`src/rtl/key_sched_rd.sv`:
```
// key_sched_rd: walks the expanded AES key schedule held in a 64-bit wide
// RAM and presents one 128-bit round key at a time to a consumer.
// Each key takes two RAM reads: the high half, then the low half.
// Keys are delivered in order 0..Nr for encrypt and Nr..0 for decrypt.
module key_sched_rd (
  input  logic         clk,
  input  logic         reset,
  input  logic [1:0]   key_mode,
  input  logic         key_ready,
  input  logic         decrypt,
  input  logic         rk_req,
  input  logic         rk_next,
  output logic         rd,
  output logic [4:0]   rd_addr,
  input  logic [63:0]  rd_data,
  output logic [127:0] rk,
  output logic         rk_valid,
  output logic [3:0]   rk_round,
  output logic         rk_last,
  output logic         busy
);

  typedef enum logic [2:0] {
    IDLE  = 3'd0,
    RD_HI = 3'd1,
    RD_LO = 3'd2,
    CAPT  = 3'd3,
    VALID = 3'd4
  } state_t;

  state_t         state_q, state_d;
  logic [3:0]     r_q, r_d;        // current round index
  logic [3:0]     nr_q, nr_d;      // round count latched at start of sequence
  logic           dec_q, dec_d;    // direction latched at start of sequence
  logic [127:0]   rk_q, rk_d;
  logic           last;

  // Round count for a key size; mode 3 behaves as a 256-bit key.
  function automatic logic [3:0] mode_nr(input logic [1:0] m);
    case (m)
      2'd0:    mode_nr = 4'd10;
      2'd1:    mode_nr = 4'd12;
      default: mode_nr = 4'd14;
    endcase
  endfunction

  // The key on rk is the final one once r reaches the far end of the schedule.
  assign last = dec_q ? (r_q == 4'd0) : (r_q == nr_q);

  // Next-state and datapath update; an absent schedule aborts any sequence.
  always_comb begin
    state_d = state_q;
    r_d     = r_q;
    nr_d    = nr_q;
    dec_d   = dec_q;
    rk_d    = rk_q;
    if (state_q != IDLE && !key_ready) begin
      state_d = IDLE;
    end else begin
      case (state_q)
        IDLE: begin
          if (rk_req && key_ready) begin
            nr_d    = mode_nr(key_mode);
            dec_d   = decrypt;
            r_d     = decrypt ? mode_nr(key_mode) : 4'd0;
            state_d = RD_HI;
          end
        end
        RD_HI: state_d = RD_LO;
        RD_LO: begin
          // Data for the high-half read issued in RD_HI arrives now.
          rk_d[127:64] = rd_data;
          state_d      = CAPT;
        end
        CAPT: begin
          rk_d[63:0] = rd_data;
          state_d    = VALID;
        end
        VALID: begin
          if (rk_next) begin
            if (last) begin
              state_d = IDLE;
            end else begin
              r_d     = dec_q ? r_q - 4'd1 : r_q + 4'd1;
              state_d = RD_HI;
            end
          end
        end
        default: state_d = IDLE;
      endcase
    end
  end

  // State register; reset clears everything so all outputs read zero.
  always_ff @(posedge clk) begin
    if (reset) begin
      state_q <= IDLE;
      r_q     <= 4'd0;
      nr_q    <= 4'd0;
      dec_q   <= 1'b0;
      rk_q    <= '0;
    end else begin
      state_q <= state_d;
      r_q     <= r_d;
      nr_q    <= nr_d;
      dec_q   <= dec_d;
      rk_q    <= rk_d;
    end
  end

  // Outputs are decoded from registered state only, so no input reaches
  // rd/rd_addr combinationally.
  always_comb begin
    rd       = (state_q == RD_HI) || (state_q == RD_LO);
    rd_addr  = 5'd0;
    if (rd) rd_addr = {r_q, state_q == RD_LO};
    rk       = rk_q;
    rk_valid = (state_q == VALID);
    rk_round = r_q;
    rk_last  = (state_q == VALID) && last;
    busy     = (state_q != IDLE);
  end

endmodule

```
`config.mk`:
```
export PLATFORM = asap7
export DESIGN_NAME = key_sched_rd
export DESIGN_NICKNAME = d
export VERILOG_FILES = /design/src/rtl/key_sched_rd.sv
export SDC_FILE = /design/constraint.sdc
export NUM_CORES = 1
export LEC_CHECK = 0
export BUFFER_PORTS_ARGS = -buffer_cell BUFx2_ASAP7_75t_R
export CAP_MARGIN = 20
export CORE_ASPECT_RATIO = 0.8
export CORE_MARGIN = 2
export CORE_UTILIZATION = 55
export CORNER = BC
export CTS_BUF_LIST = BUFx2_ASAP7_75t_R BUFx4_ASAP7_75t_R BUFx8_ASAP7_75t_R
export DETAILED_ROUTE_END_ITERATION = 10
export PLACE_DENSITY = 0.82
export SLEW_MARGIN = 20
export SYNTH_ARGS = -nofsm -noshare
export SYNTH_HDL_FRONTEND = slang
export SYNTH_SLANG_ARGS = --single-unit
```
`constraint.sdc`:
```
# times in ps, capacitances in fF
create_clock -name clk -period 420 [get_ports clk]
set_clock_uncertainty 10 [all_clocks]
set_input_delay 63 -clock clk [delete_from_list [all_inputs] [get_ports clk]]
set_output_delay 63 -clock clk [all_outputs]
set_load 1 [all_outputs]
```
* Yosys cells after proc, flatten, opt, wreduce, memory -nomap -nowiden
Cells that the tools add are included.
** Word-level totals
- Output and inout port bits :: 141
- Input port bits :: 72
- Bits in registers :: 140
** Cells by class
- $add $sub $neg :: 2
- Reduce and logical (&&, ||, !) cells :: 16
- Equality and inequality tests :: 9
- Multiplexer cells :: 13
- Bitwise operators :: 1
** Operator list (count)
- $mux W4 :: 5
- $pmux W3 S5 :: 1
- $pmux W4 S2 :: 1
- $eq A3 B2 Y1 const B :: 2
- $mux W3 :: 2
- $ne A2 B2 Y1 const B :: 3
- $pmux W3 S2 :: 1
- $reduce_and A2 Y1 :: 3
- $mux W5 :: 1
- $reduce_and A5 Y1 :: 1
- $add A4 B1 Y4 const B :: 1
- $eq A4 B4 Y1 :: 1
- $logic_not A4 Y1 :: 1
- $sub A4 B1 Y4 const B :: 1
- $eq A3 B1 Y1 const B :: 1
- $eq A3 B3 Y1 const B :: 1
- $logic_and A1 B1 Y1 :: 3
- $logic_not A3 Y1 :: 1
- $reduce_and A3 Y1 :: 1
- $reduce_bool A3 Y1 :: 1
- $eq A2 B1 Y1 const B :: 1
- $logic_not A2 Y1 :: 1
- $mux W1 :: 2
- $reduce_bool A2 Y1 :: 1
- other kinds (4) :: 4

* Logic depth before layout (Yosys ltp)
Gate-level depths: netlist (run 1).
- Depth after elaboration :: 5
- Depth in mapped cells :: 7

* Least setup slack after synthesis (run 1)
Ideal clock, no wire load.
- Kind :: register to output
- From :: register r_q[1], in the netlist rk_round[1]
- To :: output port rk_last
- Buffers on the path :: 1
- Cell stages (with the launch flop) :: 5
- Slack :: 211.8 ps
- Arrival time :: 135.2 ps
- Cell sequence :: DFFHQNx1 -> XNOR2x2 -> AND4x1 -> OA211x2 -> BUFx6f
** On the way
- Longest elaborated chain between the ends :: 3
** RTL lines
- from (decl) :: line 32 : logic [3:0] r_q, r_d;
- from (signal assigned) :: line 104 : r_q <= r_d;
- $eq A4 B4 Y1 / $logic_not A4 Y1 (equally long branches) :: line 48 : assign last = dec_q ? (r_q == 4'd0) : (r_q == nr_q);
- $mux W1 * :: line 48
- $logic_and A1 B1 Y1 * :: line 120 : rk_last = (state_q == VALID) && last;
- to (decl) :: line 19 : output logic rk_last,
Every way passes the cells marked *; elsewhere a longest branch is shown, timed or not.

* Worst setup path after layout (run 1)
- From :: register state_q[2]
- To :: output port rd_addr[0]
** On the way
- Longest elaborated chain between the ends :: 3
** RTL lines
- from (decl) :: line 31 : state_t state_q, state_d;
- from (signal assigned) :: line 103 : state_q <= state_d;
- $eq A3 B1 Y1 / $eq A3 B2 Y1 (equally long branches) :: line 114, 116
- $logic_or A1 B1 Y1 :: line 114 : rd = (state_q == RD_HI) || (state_q == RD_LO);
- $mux W5 * :: line 116 : if (rd) rd_addr = {r_q, state_q == RD_LO};
- to (decl) :: line 14 : output logic [4:0] rd_addr,
Marked as above.

==> results of run 1 <==
==> cells by family (layout without fill, tap and decap cells) <==
logic type	after synthesis	count (layout)	synth area share, %
XOR/XNOR	6	6	1.15
adder cells (fa/ha/maj)	1	1	0.244
AO/OA/AOI/OAI	213	213	27.3
flip-flops	139	139	48.4
AND/OR/NAND/NOR	102	102	11.0
buffers and inverters	191	391	12.0
==> power by group <==
group          internal [uW]  total [uW]  switching [uW]
sequential               534         545            11.3
combinational           81.7         157            75.2
clock                    260         445             185
==> cells in the mapped netlist, drive strengths merged <==
master  instances  share of area [%]
AND2            3               0.31
AND3            9               0.94
AND4            4               0.49
AO21           67                7.0
AO32            1               0.14
AOI21           4               0.56
BUF            50                4.6
DFFHQN        139                 48
FA              1               0.24
INV           141                7.4
NAND2          70                7.4
NOR2            3               0.38
OA21            5               0.61
OA211         133                 19
OAI21           3               0.42
OR2             2               0.21
OR3             7               0.73
OR4             3               0.37
OR5             1               0.14
XNOR2           5               0.96
XOR2            1               0.19
==> layer usage <==
metal	GRT usage [%]	share of wire [%]	up-vias
M7	0	0	-
M6	0	0	0
M5	3.02	4.9	0
M4	6.06	16	114
M3	16.6	43	566
M2	20.7	36	3405
M1	-	-	2529
==> registers in the layout, summed over array words and instances, names as in the netlist <==
signal	count
nr_q	3
state_q	3
dec_q	1
rk	128
rk_round	4
==> worst paths after layout <==
check / end / cells after the start
worst max register to register: rk[18] / 6
worst min-delay path: nr_q[3] / 2
worst min register to register: nr_q[3] / 1
worst max-delay path: rd_addr[0] / 3
==> worst max-delay path: stages (launching register included) <==
cell	delay (ps)
DFFHQNx1	73
AND3x1	33
BUFx3	53
BUFx2	29
==> stage by stage <==
step	hold slack [ps]	power, uW	setup slack (ps)	cells
floorplan	26.2	667	212	652
global placement	27.5	715	135	900
detailed placement	28.1	717	125	900
CTS	4.97	1150	92.5	932
global route	3.03	1170	84.0	932
finish	6.47	1150	89.3	932
==> layout make-up <==
| type | count | area [um^2] |
|---|---|---|
| Multi-Input combinational cell | 322 | 33.2 |
| Timing Repair Buffer | 218 | 16.1 |
| Inverter | 141 | 6.18 |
| Sequential cell | 139 | 40.5 |
| Fill cell | 785 | 45.2 |
| Clock buffer | 27 | 4.24 |
| Clock inverter | 5 | 0.379 |
| Tap cell | 80 | 2.33 |
==> impl_metrics.toml, run 1 <==
[status]
status = "complete, no violations"

[routing]
drc = 0
ant_nets = 0
m4WireLength_um = 353
routed_wl_um = 2150
via_per_inst = 7.10
drt_iter0_markers = 210
wl_per_cell_um = 2.31
via_count = 6614
route.m3.wl_um = 925
drtPass1Iterations = 4
m2_length_um = 763

[timing]
drv_slew = 0
finalSetupViolations = 0
relSlewSlack_pct = 38.8
tightest_slew_ps = 196
min_period_ps = 331
rsz0062_at_grt = "no"
setup_tns_ps = 0
fin_crit_sh_pct = 78.7
max_freq_mhz = 3020
hold_violations = 0

[worst_setup_path]
r2r_start = "state_q[2]"
reg2reg_slack_ps = 91
start_kind = "register"
cp.required_ps = 347
critPathMaxFanout = 65
crit_start = "state_q[2]"
critPathKind = "register to primary output"
crit_arrival_ps = 258
critPathCaptureType = "primary output"

[clocking]
ctsResizeCount = 0
htreeDepth = 4
cts_setup_buffers = 0
cts_tree = "done"
cts.clk_slew.worst_paths_ps = 12
clock_sinks = 139
ctsHoldBuffers = 0
cts_root_buffer = "BUFx4"
clk_latency_ps = 57
clk_path_buf_depth = 2
cts_inserted_buffers = 17

[grt]
overflow = 0
grt_max_degree = 83
first_global_vias = 6163
grt_pass1_wl_um = 3290
grt_usage_pct = 9.40

[die]
initial_utilization_pct = 56.5
die_area_um2 = 267
core_um2 = 148
ioPinCount = 213
die_w_um = 17.8
row_count = 40
die_h_um = 15.0

[final_layout]
diodes = 0
final_common_cell = "BUFx2"
drive_gt1_share_pct = 47.2
nets = 912
final_util_pct = 69.5
area_growth_pct = 23.0
mostFrequentLayoutCells = "BUFx2, INVx1, DFFHQNx1"
design_area_um2 = 103

[placed_design]
portBuffers = 212
placed_cell_area_um2 = 98.3
gp_congestion = 0.556
dp_hpwl_um = 1560

[worst_hold_path]
min_from = "reset"
hold_path.class = "input pin to register"

[yosys]
synth_area_um2 = 83.7
ys_seq_area_share_pct = 48.4
ys_warn_count = 1
syn_nets = 725
yosysUniqueCellTypes = 25
synth_area_per_cell_um2 = 0.128
ys_seq_elements = 139
synth_cells = 652

[pwr]
ir_drop_mv = 3.89
p_per_area_nw_per_um2 = 11100
p_leak_uw = 0.0689

[flow_run]
cap_violations = 0
Note: power is estimated with default switching activity, not from simulation.
==> run 2: changes to the inputs <==
Settings changed: ABC_AREA set to 1, CORE_UTILIZATION 55 to 49, PLACE_DENSITY 0.82 to 0.76.
Clock period 420 ps to 267 ps, I/O delays scaled along.
==> impl_metrics.toml, run 2 <==
[worst_setup_path]
r2r_start = "state_q[0]"
reg2reg_slack_ps = 54
endpoint = "rk_last"
critPathMaxFanout = 7
critPathCaptureType = "primary output"
timing.rr.end = "rk[39]"
path_cells = "XOR2x2, NOR2x1, NAND2x1, AOI21x1, BUFx2"
crit_start = "rk_round[1]"
start_kind = "register"
cp.required_ps = 217
slowest_stage = "DFFHQNx1"
reg2reg_depth = 7
cpPeakStageDelay_ps = 61
crit_arrival_ps = 207
critPathKind = "register to primary output"

[yosys]
synth_area_um2 = 88.4
synth_comb_area_leader = "compound AO/OA/AOI/OAI gates"
ys.flop_type = "DFFHQNx1"
synth_top_area_cell = "DFFHQNx1"
ys_seq_elements = 139
synth.top_cells.by_count = "INVx1, DFFHQNx1, NAND2x1"
yosysUniqueCellTypes = 26
synthSimpleGateAreaFrac_pct = 18.7
synthXorXnorAreaFrac_pct = 0.907
synth_compound_area_share_pct = 19.9
synthArstFlopShare_pct = 0
synth_area_per_cell_um2 = 0.133
synth_most_common_cell = "INVx1"
ys_warn_count = 1
synth.top_cell.area_share_pct = 45.8
syn_nets = 740
synth_cells = 667
ys_seq_area_share_pct = 45.8
synth_fa_ha_area_share_pct = 0.231
synthTopCellsByArea = "DFFHQNx1, OA211x2, NAND2x1"

[routing]
via_per_inst = 6.36
ant_nets = 0
route.m3.wl_um = 822
drtPass1Iterations = 4
routed_wl_um = 2040
drt_iter0_markers = 180
drc = 0
m2_length_um = 823
wl_per_cell_um = 1.97
via_count = 6562
m4WireLength_um = 292

[clocking]
htreeDepth = 4
cts.clk_slew.worst_paths_ps = 14
cts_root_buffer = "BUFx4"
clk_latency_ps = 57
clk_path_buf_depth = 2
cts_tree = "done"
cts_setup_buffers = 0
clock_sinks = 139
cts_inserted_buffers = 17

[flow_run]
cap_violations = 0

[timing]
drv_slew = 0
max_freq_mhz = 3890
holdWs_ps = 4.32
hold_violations = 0
rsz0062_at_grt = "no"
finalSetupViolations = 0
relSlewSlack_pct = 65.7
fin_crit_sh_pct = 96.4
setup_tns_ps = 0
min_period_ps = 257
tightest_slew_ps = 110

[grt]
grt_usage_pct = 7.91
overflow = 0
grt_pass1_wl_um = 3150
grt_max_degree = 74
first_global_vias = 5988

[final_layout]
mostFrequentLayoutCells = "BUFx2, INVx1, NAND2x1, DFFHQNx1, OA211x2"
area_growth_pct = 26.1
largest_register_ffs = 128
design_area_um2 = 112
multi_input_area_um2 = 35.2
regArea_um2 = 40.6
final_common_cell = "BUFx2"
final_cells = 1032
drive_gt1_share_pct = 52.0
nets = 1006
nFillCells = 841
diodes = 0

[placed_design]
gp_congestion = 0.547
portBuffers = 212
dp_hpwl_um = 1490
dp_cells = 933
placed_cell_area_um2 = 102

[pwr]
p_per_area_nw_per_um2 = 19100
ir_drop_mv = 9.52
power_uw = 2130
p_leak_uw = 0.0722

[die]
core_um2 = 174
row_count = 43
die_h_um = 16.0
initial_utilization_pct = 50.9
die_w_um = 19.0
die_area_um2 = 305
ioPinCount = 213

[worst_hold_path]
hold_path.class = "input pin to register"

[status]
status = "complete, no violations"
[run 2: cell type report]
class	count	area share, %
sequential	139	36.4
multi-input combinational	334	31.5
timing repair buffer	291	19.8
inverter	150	5.96
clock buffer	19	2.73
tap	86	2.25
clock inverter	13	1.39
[run 2: critical path: cells and delay by family, from the launching register on]
| kind | cells | cell delay, ps |
|---|---|---|
| AO/OA/AOI/OAI | 1 | 11 |
| buffers and inverters | 1 | 16 |
| AND/OR/NAND/NOR | 2 | 25 |
| XOR/XNOR | 1 | 36 |
| flip-flops | 1 | 61 |
[run 2: logic make-up after synthesis]
logic type               after synthesis
buffers and inverters                194
AND/OR/NAND/NOR                      177
AO/OA/AOI/OAI                        151
flip-flops                           139
XOR/XNOR                               5
adder cells (fa/ha/maj)                1
[run 2: worst min path at each step]
stage | to | depth (start not counted) | start
2_1_floorplan | rk_round[0] | 1 | reset
3_3_place_gp | rk_round[0] | 2 | reset
3_5_place_dp | rk_round[0] | 2 | reset
4_1_cts | rk[99] | 3 | rd_data[35]
5_1_grt | rk[99] | 3 | rd_data[35]
6_report | rk[80] | 3 | rd_data[16]
[run 2: what timing repair did]
item | in CTS | in global routing
gates resized for setup | 0 | 2
hold buffers | 67 | 0
endpoints found under the hold margin | 129 | 0
setup endpoints to repair | 0 | 4
[run 2: per-stage QoR]
step / utilization (%) / setup slack (ps)
2_1_floorplan: - / 73.4
3_3_place_gp: 58.7 / 52.8
3_5_place_dp: 58.7 / 49.5
4_1_cts: 64.2 / 3.03
5_1_grt: 64.2 / 0.205
6_report: 64.2 / 9.68
[run 2: report_power, final]
| part | switching (uW) | internal [uW] | total [uW] | leakage [uW] |
|---|---|---|---|---|
| registers | 63.9 | 906 | 970 | 0.0229 |
| logic | 245 | 267 | 512 | 0.0458 |
| clock network | 329 | 320 | 649 | 0.00344 |
| total | 639 | 1490 | 2130 | 0.0722 |
[run 2: routing by layer]
layer	GRT usage (%)	up-vias	part of all wire, %
M4	5.35	109	14
M6	0	0	0
M5	2.61	0	4.7
M2	18.3	3375	40
M1	-	2642	-
M3	13.0	436	40
M7	0	-	0
==> run 3: changes to the inputs <==
Settings changed: CORE_UTILIZATION 49 to 43, PLACE_DENSITY 0.76 to 0.68.
==> impl_metrics.toml, run 3 (synthesis results as in run 2) <==
[pwr]
intPower_uw = 1500
pwr-share-clk_pct = 30.3
power.switching_uw = 643
pwr-share-comb_pct = 24.4
swShare_pct = 30.0
power_uw = 2140
ir_drop_mv = 7.09
pwr-share-seq_pct = 45.3
p_leak_uw = 0.0737
p_per_area_nw_per_um2 = 18800

[final_layout]
drive_gt1_share_pct = 53.6
nets = 1039
mostFrequentLayoutCells = "BUFx2, INVx1, NAND2x1, DFFHQNx1, OA211x2"
diodes = 0
final_util_pct = 57.7
largest_register_ffs = 128
area_growth_pct = 29.0
final_common_cell = "BUFx2"
design_area_um2 = 114

[die]
initial_utilization_pct = 44.7
row_count = 46
ioPinCount = 213
die_area_um2 = 337
die_h_um = 16.8
core_um2 = 198
die_w_um = 20.0

[timing]
drv_slew = 0
hold_violations = 0
finalSetupViolations = 0
setup_tns_ps = 0
fin_crit_sh_pct = 95.2
min_period_ps = 254
relSlewSlack_pct = 59.7
max_freq_mhz = 3940
rsz0062_at_grt = "no"
tightest_slew_ps = 129

[placed_design]
placed_cell_area_um2 = 102
gp_congestion = 0.543
portBuffers = 212
dp_hpwl_um = 1520

[clocking]
cts_tree = "done"
htreeDepth = 4
clock_sinks = 139
clk_path_buf_depth = 2
cts.clk_slew.worst_paths_ps = 13
cts_root_buffer = "BUFx4"
clk_latency_ps = 57
cts_inserted_buffers = 17

[flow_run]
cap_violations = 0

[worst_setup_path]
critPathMaxFanout = 7
start_kind = "register"
crit_arrival_ps = 204
critPathCaptureType = "primary output"
cp.required_ps = 217
critPathKind = "register to primary output"

[grt]
grt_usage_pct = 7.27
grt_max_degree = 71
grt_pass1_wl_um = 3170
first_global_vias = 5877
overflow = 0

[routing]
routed_wl_um = 2100
drc = 0
wl_per_cell_um = 1.96
drtPass1Iterations = 4
via_count = 6651
via_per_inst = 6.22
ant_nets = 0
drt_iter0_markers = 158

[worst_hold_path]
hold_path.class = "input pin to register"

[status]
status = "complete, no violations"
## run 3: area by class of cell
type	instances	area, um^2
clock buffer	18	2.97
timing repair buffer	324	24.5
sequential	139	40.6
inverter	150	6.65
fill	1023	83.8
multi-input combinational	334	35.2
tap	92	2.68
clock inverter	13	1.56
## run 3: through the flow
stage                     hold WS [ps]  setup slack [ps]  std cells
after floorplan                   24.8              73.4        667
after global placement            39.7              59.3        939
after detailed placement          39.9              53.9        939
after CTS                         2.07              4.36       1037
after global routing            -0.104              2.73       1070
final                             2.09              12.9       1070
## run 3: path summary, 6_finish.rpt
path               start       to  slack [ps]  cells past startpoint
max          rk_round[1]  rk_last          13                      5
min          rd_data[29]   rk[29]           2                      3
max reg2reg   state_q[0]   rk[35]          52                      7
min reg2reg      nr_q[3]  nr_q[3]          45                      2
## run 3: critical path, stage by stage, from the launching register on
cell and delay, ps:
DFFHQNx1 60, XOR2x2 35, NOR2x1 11, NAND2x1 13
AOI21x1 10, BUFx2 16
## run 3: metal layers
| metal | share of wire [%] | routed length [um] | vias to the layer above | track usage, % |
|---|---|---|---|---|
| M1 | - | - | 2705 | - |
| M2 | 41 | 857 | 3374 | 16.6 |
| M3 | 39 | 821 | 452 | 11.6 |
| M4 | 15 | 308 | 120 | 5.32 |
| M5 | 5.4 | 113 | 0 | 2.46 |
| M6 | 0 | 0 | 0 | 0 |
| M7 | 0 | 0 | - | 0 |
## run 3: power by group through the flow
stage	Clock [uW]	Combinational, uW	Sequential (uW)
2_1_floorplan	0	387	989
3_3_place_gp	0	491	995
3_5_place_dp	0	492	995
4_1_cts	658	516	969
5_1_grt	680	553	973
6_report	649	523	969
## run 3: timing repair
item / CTS / global route
setup buffers: 0 / 0
setup endpoints to repair: 0 / 5
hold endpoints to repair: 129 / 55
gates resized for setup: 0 / 2
hold buffers: 67 / 33
